File: src/rtl/sp_bram_acc_pkg.sv
// Shared types for the single-port BRAM burst engine.
package sp_bram_acc_pkg;
  typedef enum logic [1:0] {
    IDLE  = 2'd0,
    WRITE = 2'd1,
    READ  = 2'd2,
    DRAIN = 2'd3
  } state_t;

  localparam int FIFO_DEPTH = 2;
endpackage

File: src/rtl/sp_bram_acc_fifo2.sv
// Two-entry FIFO holding {last, data} read beats; push and pop may coincide.
module sp_bram_acc_fifo2
  import sp_bram_acc_pkg::*;
#(
  parameter int W = 17
) (
  input  logic         clk,
  input  logic         rst_n,
  input  logic         push,
  input  logic [W-1:0] din,
  input  logic         pop,
  output logic [W-1:0] dout,
  output logic         empty,
  output logic [1:0]   count
);
  logic [FIFO_DEPTH-1:0][W-1:0] mem;
  logic wptr, rptr;
  logic do_push, do_pop;

  assign do_pop  = pop && (count != 2'd0);
  assign do_push = push && ((count != 2'(FIFO_DEPTH)) || do_pop);

  always_ff @(posedge clk or negedge rst_n) begin
    if (!rst_n) begin
      mem   <= '0;
      wptr  <= 1'b0;
      rptr  <= 1'b0;
      count <= 2'd0;
    end else begin
      if (do_push) begin
        mem[wptr] <= din;
        wptr      <= ~wptr;
      end
      if (do_pop) rptr <= ~rptr;
      count <= count + {1'b0, do_push} - {1'b0, do_pop};
    end
  end

  assign dout  = mem[rptr];
  assign empty = (count == 2'd0);
endmodule

File: src/rtl/sp_bram_acc.sv
// Burst initiator for a write-first single-port BRAM with one-cycle read latency.
module sp_bram_acc
  import sp_bram_acc_pkg::*;
#(
  parameter int G_ADDR  = 6,
  parameter int G_WIDTH = 16,
  parameter int G_LEN   = 4
) (
  input  logic               clk,
  input  logic               rst_n,
  input  logic               cmd_vld,
  output logic               cmd_rdy,
  input  logic               cmd_wr,
  input  logic [G_ADDR-1:0]  cmd_addr,
  input  logic [G_LEN-1:0]   cmd_len,
  input  logic [G_WIDTH-1:0] wr_data,
  input  logic               wr_vld,
  output logic               wr_rdy,
  output logic [G_WIDTH-1:0] rd_data,
  output logic               rd_vld,
  input  logic               rd_rdy,
  output logic               rd_last,
  output logic               ram_we,
  output logic [G_ADDR-1:0]  ram_addr,
  output logic [G_WIDTH-1:0] ram_din,
  input  logic [G_WIDTH-1:0] ram_dout,
  output logic               busy
);
  state_t state, state_nx;
  logic [G_ADDR-1:0]  addr_q;
  logic [G_LEN-1:0]   cnt_q;
  logic               inflight, infl_last;
  logic [1:0]         fifo_count;
  logic               fifo_empty;
  logic [G_WIDTH:0]   fifo_dout;
  logic               cmd_hs, wr_hs, issue, pop, last_beat;
  logic [2:0]         credit_use;

  assign last_beat  = (cnt_q == '0);
  assign pop        = rd_vld && rd_rdy;
  // Slots already committed to the FIFO once this cycle's pop retires.
  assign credit_use = {1'b0, fifo_count} + {2'b0, inflight} - {2'b0, pop};
  assign issue      = (state == READ) && (credit_use < 3'd2);
  assign wr_hs      = (state == WRITE) && wr_vld;
  assign cmd_hs     = cmd_vld && cmd_rdy;

  always_comb begin
    state_nx = state;
    cmd_rdy  = 1'b0;
    wr_rdy   = 1'b0;
    ram_we   = 1'b0;
    ram_din  = '0;
    unique case (state)
      IDLE: begin
        cmd_rdy = rst_n;
        if (cmd_vld && rst_n) state_nx = cmd_wr ? WRITE : READ;
      end
      WRITE: begin
        wr_rdy  = 1'b1;
        ram_we  = wr_vld;
        ram_din = wr_data;
        if (wr_vld && last_beat) state_nx = IDLE;
      end
      READ: begin
        if (issue && last_beat) state_nx = DRAIN;
      end
      DRAIN: begin
        if (!inflight && fifo_empty) state_nx = IDLE;
      end
    endcase
  end

  always_ff @(posedge clk or negedge rst_n) begin
    if (!rst_n) begin
      state     <= IDLE;
      addr_q    <= '0;
      cnt_q     <= '0;
      inflight  <= 1'b0;
      infl_last <= 1'b0;
    end else begin
      state     <= state_nx;
      inflight  <= issue;
      infl_last <= issue && last_beat;
      if (cmd_hs) begin
        addr_q <= cmd_addr;
        cnt_q  <= cmd_len;
      end else if (wr_hs || issue) begin
        addr_q <= addr_q + 1'b1;
        cnt_q  <= cnt_q - 1'b1;
      end
    end
  end

  sp_bram_acc_fifo2 #(.W(G_WIDTH + 1)) u_fifo (
    .clk   (clk),
    .rst_n (rst_n),
    .push  (inflight),
    .din   ({infl_last, ram_dout}),
    .pop   (pop),
    .dout  (fifo_dout),
    .empty (fifo_empty),
    .count (fifo_count)
  );

  assign rd_vld   = !fifo_empty;
  assign rd_data  = rd_vld ? fifo_dout[G_WIDTH-1:0] : '0;
  assign rd_last  = rd_vld && fifo_dout[G_WIDTH];
  assign ram_addr = addr_q;
  assign busy     = (state != IDLE);
endmodule

File: config.mk
export PLATFORM = asap7
export DESIGN_NAME = sp_bram_acc
export DESIGN_NICKNAME = d
export VERILOG_FILES = /design/src/rtl/sp_bram_acc_pkg.sv /design/src/rtl/sp_bram_acc_fifo2.sv /design/src/rtl/sp_bram_acc.sv
export SDC_FILE = /design/constraint.sdc
export NUM_CORES = 1
export LEC_CHECK = 0
export BUFFER_PORTS_ARGS = -buffer_cell BUFx3_ASAP7_75t_R
export CAP_MARGIN = 0
export CORE_MARGIN = 2
export CORE_UTILIZATION = 57
export CORNER = BC
export DETAILED_ROUTE_END_ITERATION = 10
export GPL_ROUTABILITY_DRIVEN = 0
export GPL_TIMING_DRIVEN = 0
export PLACE_DENSITY = 0.85
export REMOVE_ABC_BUFFERS = 1
export SLEW_MARGIN = 20
export SYNTH_ARGS = -nofsm -noshare
export SYNTH_HDL_FRONTEND = slang
export SYNTH_SLANG_ARGS = --single-unit
File: constraint.sdc
# times in ps, capacitances in fF
create_clock -name clk -period 395 [get_ports clk]
set_input_delay 59.25 -clock clk [delete_from_list [all_inputs] [get_ports clk]]
set_output_delay 59.25 -clock clk [all_outputs]
set_load 1 [all_outputs]
== Word-level counts from Yosys, hierarchy flattened ==
Cells that the tools add are included.

* Flip-flop bits (word level): 52
* Input port bits: 48
* Word-level logic and storage cells: 73
* Output and inout bits: 44

* Add/subtract/negate cells: 6
* Reductions and logical operators: 23
* Order comparisons: 4
* Equal/unequal tests: 8
* Bitwise operators: 2
* Muxes and demuxes: 20

{| class="wikitable"
|+ Operators with widths
! cell !! count
|-
| $mux 17 || 3
|-
| $bwmux 34 || 1
|-
| $mux 16 || 2
|-
| $demux 17 s1 || 1
|-
| $logic_and 1x1->1 || 12
|-
| $mux 6 || 2
|-
| $mux 2 || 5
|-
| $mux 4 || 2
|-
| $pmux 2 s4 || 1
|-
| $add 6x1->6 const B || 1
|-
| $ne 2x2->1 const B || 3
|-
| $reduce_bool 2->1 || 3
|-
| $eq 2x2->1 const B || 2
|-
| $logic_not 2->1 || 2
|-
| $logic_not 4->1 || 1
|-
| $lt 1x2->1 const B || 2
|-
| $ne 2x1->1 const B || 2
|-
| $reduce_and 4->1 || 1
|-
| $sub 4x1->4 const B || 1
|-
| $add 2x1->3 || 1
|-
| $lt 3x2->1 const B || 1
|-
| $mux 1 || 3
|-
| $sub 3x1->3 || 1
|-
| $add 2x1->2 || 1
|-
| other kinds (6) || 9
|}

== Logic depth before layout (Yosys ltp) ==
Gate-level depths: netlist of run 1.

* Depth after elaboration: 9
* Mapped depth: 7
* Depth with buffers taken out: 5

== By module ==
Synthesis of run 1 repeated with hierarchy kept, for this count alone.

* Cells, all modules: 337
* Area total of the unflattened synthesis: 45.883 um^2

{| class="wikitable"
|+ By module, submodules not included
! module !! instances !! cells each !! area an instance (um^2) !! sequential area each (um^2)
|-
| sp_bram_acc_fifo2 || 1 || 194 || 28.373 || 14.405
|-
| sp_bram_acc || 1 || 143 || 17.511 || 5.307
|}

== Worst setup path before layout of run 1 ==
No wires, ideal clock.

* Path type: register to output
* Start: reg state[0]
* End: out ram_din[10]
* Required time: 335.8 ps
* Buffers on the path: 3
* Arrival time: 136.9 ps
* Stages on the path, launching flop included: 6
* Path slack: 198.8 ps
* Cell sequence: DFFASRHQNx1 > BUFx6f > INVx1 > BUFx2 > BUFx2 > AND3x1

* Word-level cells in the longest chain between the ends: 2

{| class="wikitable"
|+ Ends and longest elaborated chain
! item !! RTL line !! RTL
|-
| start, declared || sp_bram_acc.sv:29 || <nowiki>state_t state, state_nx;</nowiki>
|-
| start signal, assigned || sp_bram_acc.sv:81 || <nowiki>state <= state_nx;</nowiki>
|-
| $eq 2x1->1 || sp_bram_acc.sv:53 || <nowiki>unique case (state)</nowiki>
|-
| $mux 16 || sp_bram_acc.sv:53 ||
|-
| end, declared || sp_bram_acc.sv:25 || <nowiki>output logic [G_WIDTH-1:0] ram_din,</nowiki>
|}

No other way between the ends.

== Worst setup path after layout of run 1 ==
* Start: reg state[1]
* End: reg addr_q[1], in the netlist ram_addr[1]

* Word-level cells in the longest chain between the ends: 4
* Elaborated cells on any way between the ends: 10
* Classes of those cells: 2 x eq/ne; 2 x mux; 6 x reduce/logical

{| class="wikitable"
|+ Ends and longest elaborated chain
! item !! RTL line !! RTL
|-
| $logic_not 2->1, or another cell as far along || sp_bram_acc.sv:53 ||
|-
| $mux 1, or another cell as far along || sp_bram_acc.sv:53 ||
|-
| $logic_and 1x1->1 / $logic_or 1x1->1 (equally long branches) || sp_bram_acc.sv:45, sp_bram_acc.sv:87 ||
|-
| $mux 6 / $reduce_bool 2->1 (equally long branches) || - ||
|-
| end signal, assigned || sp_bram_acc.sv:85 || <nowiki>addr_q <= cmd_addr;</nowiki>
|-
| end signal, assigned || sp_bram_acc.sv:88 || <nowiki>addr_q <= addr_q + 1'b1;</nowiki>
|-
| end, declared || sp_bram_acc.sv:30 || <nowiki>logic [G_ADDR-1:0] addr_q;</nowiki>
|}

Several ways; a longest one is shown, not always the timed one.
A chain may end at the register's enable or synchronous reset.

==> flow_metrics.tcl, run 1 <==
set metrics [dict create \
    power_density_nw_per_um2 21900 \
    startpoint_type "register" \
    leakage_nw 28.6 \
    busiest_layer "M2" \
    ir_drop_v 0.00559 \
    avgSynthCellArea_um2 0.134 \
    crit_type "register to register" \
    cp_num_cells 4 \
    via_count 3668 \
    fin_crit_ps 321 \
    grt_max_degree 56 \
    wl_m2_um 343 \
    drt_iter0_markers 125 \
    synth_cell_types 31 \
    routed-wl-m3_um 494 \
    min_path_type "input pin to asynchronous set/reset pin" \
    power_w 0.00126 \
    timing.fmax_mhz 3120 \
    postCtsHoldBufs 0 \
    placedInstanceArea_um2 56.9 \
    postSynthCellCount 352 \
    clk_path_buf_depth 2 \
    crit_buf_inv 0 \
    drt_wl_total_um 1070 \
    core_um2 80.4 \
    cts_resized 0 \
    yosysWarnings 1 \
    die_area_um2 172 \
    yosys_most_used_dff "DFFASRHQNx1" \
    synth.area.top_cells "DFFASRHQNx1 (42%), AND3x1 (7.4%), OA211x2 (6.9%)" \
    timing.rr.start "state[1]" \
    worstPathCellList "AND4x1 > AO31x2 > AO21x1 > AO211x2" \
    use_m2_pct 15.5 \
    critPathMaxStageDelay_ps 106 \
    num_antenna_cells 0 \
    slew_viol_final 0 \
    tns_ps 0 \
    cts_tree "done" \
    vias_per_cell 6.81 \
    drc 0 \
    postCtsSetupBuffers 0 \
    die_height_um 13.1 \
    max_slew_margin_pct 30.4 \
    ys_seq_elements 52 \
    dr_wl_m4_um 198 \
    synth_common_cells "INVx1 (57), DFFASRHQNx1 (52), AND3x1 (40), OA211x2 (28)" \
    wire_per_inst_um 1.98 \
    fin_crit_sh_pct 81.2 \
    grt_pass1_vias 3480 \
    path_delay_family "compound AO/OA/AOI/OAI gates" \
    start_util_pct 58.8 \
    end_kind "register" \
    cts_num_sinks 52 \
    nets 520 \
    maxCapViolCount 0 \
    fin_cells 539 \
    path_clk_slew_ps 36 \
    async_flop_share_pct 100 \
    fp.dieW_um 13.1 \
    ant_nets 0 \
    rows 33 \
    grt_pass1_wl_um 1700 \
    r2r_cells 4 \
    overflow 0 \
    rsz0062_at_grt "no" \
    numPortBuffers 91 \
    area_growth_pct 21.7 \
    first_pass_iters 3 \
    ios 92 \
    dpl.hpwl_um 791 \
    h-tree-depth 2 \
    grt_use_m4_pct 5.70 \
    yosys.area.top_type_share_pct 41.7 \
    root_buffer "BUFx2" \
    required_ps 426 \
    yosysMostFrequentCell "INVx1" \
    setup_viol 0 \
    synth_area_um2 47.3 \
    critical_path_arrival_ps 352 \
    slowest_stage "DFFASRHQNx1" \
    numPlacedInstances 531 \
    grt_usage_pct 7.59 \
    worstMarginPinSlew_ps 223 \
    rr_endpoint "ram_addr[1]" \
    clock_latency_ps 43 \
    numCtsBuffers 5 \
    design_area_um2 57.6 \
    r2r_slack_ps 74 \
    hold_viol_final 0 \
    yosys.area.top_type "DFFASRHQNx1" \
    drive_gt1_share_pct 35.1 \
    status "finished clean" \
    critPathMaxFanout 27 \
    skew_ps 4.85 \
    gr-usage-m3_pct 14.6 \
    seq_area_frac_synth_pct 41.7 \
]
## cells in the final DEF (no fill, tap or decap)
master,netlist,routed
BUFx3,4,91
OR5x1,2,2
AOI211x1,6,6
OA211x2,28,28
NAND2x1,24,24
DFFASRHQNx1,52,52
OA31x2,1,1
INVx1,57,57
AND2x2,5,5
AND4x1,3,3
NAND3x1,2,2
OR2x2,3,3
NOR2x1,5,5
AO32x1,1,1
BUFx2,21,6
AOI21x1,4,4
AO21x1,24,24
OAI21x1,2,2
NOR3x1,2,2
AO211x2,5,5
AND3x1,40,40
AO22x1,2,2
AO31x2,2,2
TIEHIx1,1,52
OR4x1,4,4
XNOR2x2,2,2
INVx4,0,1
INVx5,0,1
OA221x2,1,1
OR3x1,23,23
OA21x2,20,20
AO221x1,2,2
## worst register-to-register path, stage delays in order, from the launching register on
cell and delay (ps):
DFFASRHQNx1 106, AND4x1 88, AO31x2 56, AO21x1 31
AO211x2 27
## state kept, by name, indices dropped and copies added, names as in the netlist
| signal | count |
|---|---|
| state | 2 |
| ram_addr | 6 |
| cnt_q | 4 |
| u_fifo.count | 2 |
| u_fifo.wptr | 1 |
| u_fifo.rptr | 1 |
| inflight | 1 |
| u_fifo.mem | 34 |
| infl_last | 1 |
## layer usage
layer / vias to the layer above / part of all wire, %
M6: 0 / 0
M1: 1393 / -
M2: 1940 / 32
M3: 294 / 46
M5: 0 / 2.8
M7: - / 0
M4: 41 / 19
## worst max path at each step
| stage | startpoint | end |
|---|---|---|
| finish | state[1] | ram_addr[1] |
| global route | state[1] | ram_addr[1] |
| CTS | state[1] | ram_addr[1] |
| detailed placement | rst_n | ram_addr[1] |
| global placement | rst_n | ram_addr[1] |
| floorplan | state[1] | ram_addr[1] |
## through the flow
step | setup slack [ps] | util (%) | hold slack (ps)
6_report | 74.4 | 71.6 | 19.9
5_1_grt | 65.8 | 71.6 | 21.6
4_1_cts | 79.8 | 71.6 | 29.4
3_5_place_dp | 77.0 | 70.9 | 39.7
2_1_floorplan | 115 | - | 37.7
3_3_place_gp | 79.2 | 70.9 | 38.2
## logic make-up (layout without fill, tap and decap cells)
kind of cell	count (synthesis)	count (layout)	share of synthesized area, %
AOI/OAI and AO/OA	98	98	25.2
other	1	52	0.0925
buffers and inverters	86	156	10.5
xor gates and xnor gates	2	2	0.678
and+or+nand+nor	113	113	21.9
DFF	52	52	41.7
## final cells by class
class                      count  area [µm²]
sequential                    52        19.7
multi-input combinational    213        22.6
clock buffer                   6       0.437
inverter                      57        2.49
tie                           52        2.27
timing repair buffer          91        7.96
tap                           66        1.92
fill                         437        22.8
clock inverter                 2       0.190
## power breakdown
group | internal, W | switching [W] | total, W
Combinational | 0.000395 | 0.000304 | 0.000700
Clock | 0.0000249 | 0.0000666 | 0.0000915
Sequential | 0.000333 | 0.000137 | 0.000470
Total | 0.000753 | 0.000508 | 0.00126
Power figures use the tool's default switching activity.
==> run 2, diff against run 1 <==
- ABC_AREA: not set -> 1
- CORE_UTILIZATION: 57 -> 54
- PLACE_DENSITY: 0.85 -> 0.82
- clock period: 395 -> 330 ps (I/O delays scaled with it)
==> flow_metrics.tcl, run 2 <==
set metrics [dict create \
    status "finished clean" \
    dpl.hpwl_um 702 \
    startpoint_type "register" \
    worstMarginPinSlew_ps 175 \
    synth_comb_area_leader "compound AO/OA/AOI/OAI gates" \
    r2r_slack_ps 48 \
    rsz0062_at_grt "no" \
    numCtsBuffers 5 \
    seq_area_frac_synth_pct 44.1 \
    postSynthCellCount 319 \
    ant_nets 0 \
    top_register "u_fifo.mem" \
    die_area_um2 172 \
    grt_pass1_wl_um 1480 \
    required_ps 357 \
    r2r_cells 5 \
    drt_iter0_markers 91 \
    yosys_most_used_dff "DFFASRHQNx1" \
    async_flop_share_pct 100 \
    synth_common_cells "AO21x1 (61), DFFASRHQNx1 (52), NOR2x1 (52), AOI21x1 (27)" \
    cts_tree "done" \
    timing.fmax_mhz 3550 \
    numPortBuffers 91 \
    drt_wl_total_um 911 \
    max_slew_margin_pct 45.4 \
    yosys.area.top_type "DFFASRHQNx1" \
    wire_per_inst_um 1.76 \
    clk_path_buf_depth 2 \
    rows 33 \
    synth_cell_types 28 \
    startpoint "state[1]" \
    grt_pass1_vias 3074 \
    drc 0 \
    min_path_type "input pin to register" \
    path_clk_slew_ps 34 \
    ir_drop_v 0.00620 \
    synth_xor_area_share_pct 3.23 \
    ios 92 \
    die_height_um 13.1 \
    critical_path_arrival_ps 309 \
    fp.dieW_um 13.1 \
    avgSynthCellArea_um2 0.140 \
    hold_slack_ps 15.5 \
    ys_seq_elements 52 \
    tns_ps 0 \
    synth_area_um2 44.7 \
    synth_compound_area_share_pct 24.3 \
    first_pass_iters 4 \
    overflow 0 \
    fin_crit_ps 282 \
    root_buffer "BUFx2" \
    core_um2 80.4 \
    synth.area.top_cells "DFFASRHQNx1 (44%), AO21x1 (12%), NOR2x1 (10%)" \
    rr_endpoint "ram_addr[4]" \
    num_antenna_cells 0 \
    maxCapViolCount 0 \
    grt_max_degree 56 \
    clkPwrFrac_pct 7.3 \
    power_density_nw_per_um2 28800 \
    leakage_nw 26.9 \
    mostFrequentLayoutCells "BUFx3 (92), AO21x1 (61), NOR2x1 (52), DFFASRHQNx1 (52), TIEHIx1 (52)" \
    postCtsHoldBufs 0 \
    end_kind "register" \
    vias_per_cell 6.24 \
    largest_reg_flops 34 \
    h-tree-depth 2 \
    synthSimpleGateAreaFrac_pct 21.7 \
    fillers 476 \
    cts_num_sinks 52 \
    nets 499 \
    endpoint "ram_addr[4]" \
    fin_crit_sh_pct 85.4 \
    yosysMostFrequentCell "AO21x1" \
    skew_ps 4.43 \
    hold_viol_final 0 \
    netSwitchingPower_w 0.000685 \
    pwr-share-seq_pct 33.0 \
    clock_latency_ps 41 \
    crit_type "register to register" \
    drive_gt1_share_pct 28.2 \
    p_comb_share_pct 59.7 \
    netSwitchingFraction_pct 42.6 \
    final_common_cell "BUFx3" \
    start_util_pct 55.6 \
    timing.rr.start "state[1]" \
    final-seq-area_um2 19.7 \
    via_count 3228 \
    slew_viol_final 0 \
    grt_usage_pct 6.59 \
    multi_input_area_um2 22.0 \
    synthAdderAreaFrac_pct 0 \
    yosysWarnings 1 \
    critPathMaxFanout 23 \
    yosys.area.top_type_share_pct 44.1 \
    setup_viol 0 \
    area_growth_pct 25.0 \
    intPower_w 0.000924 \
]
[run 2: stage by stage]
step	setup WS (ps)	instances	instance area [µm²]	util, %	power [W]
5_1_grt	38.2	517	55.9	69.5	0.00168
6_report	48.0	517	55.9	69.5	0.00161
2_1_floorplan	80.4	352	45.2	-	0.00126
3_5_place_dp	34.3	509	55.1	68.6	0.00150
3_3_place_gp	34.7	509	55.1	68.6	0.00149
4_1_cts	52.7	517	55.9	69.5	0.00162
[run 2: worst min path at each step]
stage | start | to | slack (ps) | cells past startpoint
after floorplan | rst_n | cnt_q[0] | 33 | 0
after global placement | cnt_q[2] | cnt_q[2] | 38 | 1
after detailed placement | cnt_q[2] | cnt_q[2] | 38 | 1
after CTS | ram_dout[9] | u_fifo.mem[9] | 15 | 2
after global routing | ram_dout[9] | u_fifo.mem[9] | 13 | 2
final | ram_dout[9] | u_fifo.mem[9] | 16 | 2
[run 2: layer usage]
layer	vias to the layer above	track usage [%]	routed length, µm
M1	1259	-	-
M2	1683	13.9	303
M3	243	12.3	401
M4	43	4.60	161
M5	0	1.84	44
M6	0	0	0
M7	-	0	0
[run 2: what timing repair did]
item / 4_1_cts / 5_1_grt
resized for setup: 0 / 0
hold endpoints to repair: 0 / 0
setup buffers: 1 / 0
setup endpoints to repair: 17 / 0
[run 2: logic make-up (layout without fill, tap and decap cells)]
kind of cell	after synthesis	after routing
compound gates	109	109
simple gates	104	104
flops	52	52
buf+inv	44	125
xor+xnor	9	9
other cells	1	52
[run 2: critical path: stages, from the launching register on]
cell and delay, ps:
DFFASRHQNx1 97, AND4x2 67, NOR2x1 16, OAI21x1 42, NOR2x2 18, AOI21x1 13
[run 2: layout make-up]
type	instances	share of cell area (%)
clock inverters	1	0.157
multi-input cells	222	39.4
repair buffers	92	14.4
inverters	26	2.17
well taps	66	3.45
flip-flops and latches	52	35.3
clock buffers	6	1.07
tie cells	52	4.07
[run 2: power groups by stage]
stage | registers (W) | logic [W] | clock network, W
after floorplan | 0.000544 | 0.000715 | 0
after global placement | 0.000557 | 0.000935 | 0
after detailed placement | 0.000560 | 0.000944 | 0
after CTS | 0.000533 | 0.000970 | 0.000119
after global routing | 0.000541 | 0.00101 | 0.000125
final | 0.000531 | 0.000961 | 0.000117
==> run 3, diff against run 2 <==
- ABC_AREA: 1 -> 0
- CORE_UTILIZATION: 54 -> 55
- PLACE_DENSITY: 0.82 -> 0.83
==> flow_metrics.tcl, run 3 (synthesized netlist as in run 1, its figures left out) <==
set metrics [dict create \
    largest_reg_flops 34 \
    status "finished clean" \
    fp.dieW_um 13.3 \
    grt_max_degree 56 \
    first_pass_iters 4 \
    mostFrequentLayoutCells "BUFx3 (91), INVx1 (57), DFFASRHQNx1 (52), TIEHIx1 (52), AND3x1 (40)" \
    cts_num_sinks 52 \
    h-tree-depth 2 \
    maxCapViolCount 0 \
    cts_resized 0 \
    path_clk_slew_ps 34 \
    vias_per_cell 6.82 \
    hold_viol_final 0 \
    skew_ps 4.13 \
    final_core_util_pct 70.5 \
    top_register "u_fifo.mem" \
    grt_pass1_vias 3348 \
    fin_crit_ps 317 \
    grt_pass1_wl_um 1700 \
    clk_path_buf_depth 2 \
    overflow 0 \
    tns_ps 0 \
    fillers 443 \
    dr_wl_m4_um 185 \
    drt_iter0_markers 104 \
    routed-wl-m3_um 463 \
    area_growth_pct 21.9 \
    die_area_um2 176 \
    power_density_nw_per_um2 26200 \
    cts_tree "done" \
    clock_latency_ps 42 \
    wire_per_inst_um 1.96 \
    ios 92 \
    required_ps 360 \
    via_count 3678 \
    start_util_pct 57.8 \
    postCtsHoldBufs 0 \
    numCtsBuffers 5 \
    end_kind "register" \
    postCtsSetupBuffers 0 \
    critPathMaxFanout 27 \
    final_common_cell "BUFx3" \
    root_buffer "BUFx2" \
    num_antenna_cells 0 \
    die_height_um 13.3 \
    max_slew_margin_pct 31.0 \
    min_path_type "input pin to asynchronous set/reset pin" \
    slew_viol_final 0 \
    rows 33 \
    ant_nets 0 \
    drt_wl_total_um 1060 \
    drive_gt1_share_pct 35.1 \
    dpl.hpwl_um 781 \
    fin_crit_sh_pct 96.0 \
    grt_usage_pct 7.16 \
    critical_path_arrival_ps 347 \
    drc 0 \
    crit_type "register to register" \
    leakage_nw 28.7 \
    worstMarginPinSlew_ps 221 \
    wl_m2_um 369 \
    numPortBuffers 91 \
    ir_drop_v 0.00775 \
    timing.fmax_mhz 3160 \
    startpoint_type "register" \
    core_um2 81.8 \
    nets 520 \
    setup_viol 0 \
    rsz0062_at_grt "no" \
]
run 3: cell count changes in the layout (fill, tap and decap cells not counted), moves of 6 or more:
cell      previous run  this run
AND3x1              22        40
OA211x2              1        28
OR3x1                0        23
OAI21x1             16         2
NOR2x1              52         5
OA21x2               3        20
NAND2x1             18        24
AOI21x1             27         4
AO21x1              61        24
AOI211x1             0         6
INVx1               22        57
XOR2x2               8         0
run 3: worst max-delay path: stages, from the launching register on:
cell and delay [ps]:
DFFASRHQNx1 105, AND4x1 81, AO31x2 54, AO21x1 29, AO211x2 27
run 3: final cells by class:
type	instances	area [µm²]	area share, %
Clock buffer	6	0.539	0.936
Sequential cell	52	19.7	34.2
Multi-Input combinational cell	213	22.6	39.2
Clock inverter	2	0.175	0.303
Inverter	57	2.49	4.32
Tap cell	66	1.92	3.34
Tie cell	52	2.27	3.95
Timing Repair Buffer	91	7.96	13.8
run 3: worst paths after layout:
kind / start / end / slack (ps) / depth (start not counted)
worst max-delay path: state[1] / ram_addr[1] / 13 / 4
worst min-delay path: rst_n / ram_addr[0] / 16 / 1
worst max register to register: state[1] / ram_addr[1] / 13 / 4
worst min register to register: infl_last / u_fifo.mem[33] / 38 / 1
max in group asynchronous: rst_n / u_fifo.mem[3] / 278 / 1
min in group clk: cmd_addr[3] / ram_addr[3] / 21 / 3
run 3: through the flow:
| stage | worst slack, ps | cell area [µm²] | std cells | hold slack [ps] | total power (W) |
|---|---|---|---|---|---|
| final | 13.2 | 57.6 | 539 | 16.2 | 0.00151 |
| after global routing | 0.403 | 57.6 | 539 | 17.8 | 0.00158 |
| after CTS | 15.8 | 57.6 | 539 | 19.4 | 0.00152 |
| after detailed placement | 21.6 | 56.9 | 531 | 39.6 | 0.00141 |
| after global placement | 23.2 | 56.9 | 531 | 37.8 | 0.00139 |
| after floorplan | 49.7 | 47.0 | 374 | 32.6 | 0.00116 |
run 3: layer usage:
metal	up-vias	GRT usage (%)	part of all wire, %
M3	296	12.7	44
M1	1393	-	-
M4	35	5.06	18
M5	0	1.87	3.4
M2	1954	15.7	35
M7	-	0	0
M6	0	0	0
run 3: power breakdown:
part | switching (W) | total [W] | internal, W
logic | 0.000362 | 0.000835 | 0.000473
registers | 0.000163 | 0.000562 | 0.000398
clock network | 0.0000781 | 0.000117 | 0.0000388
total | 0.000603 | 0.00151 | 0.000910
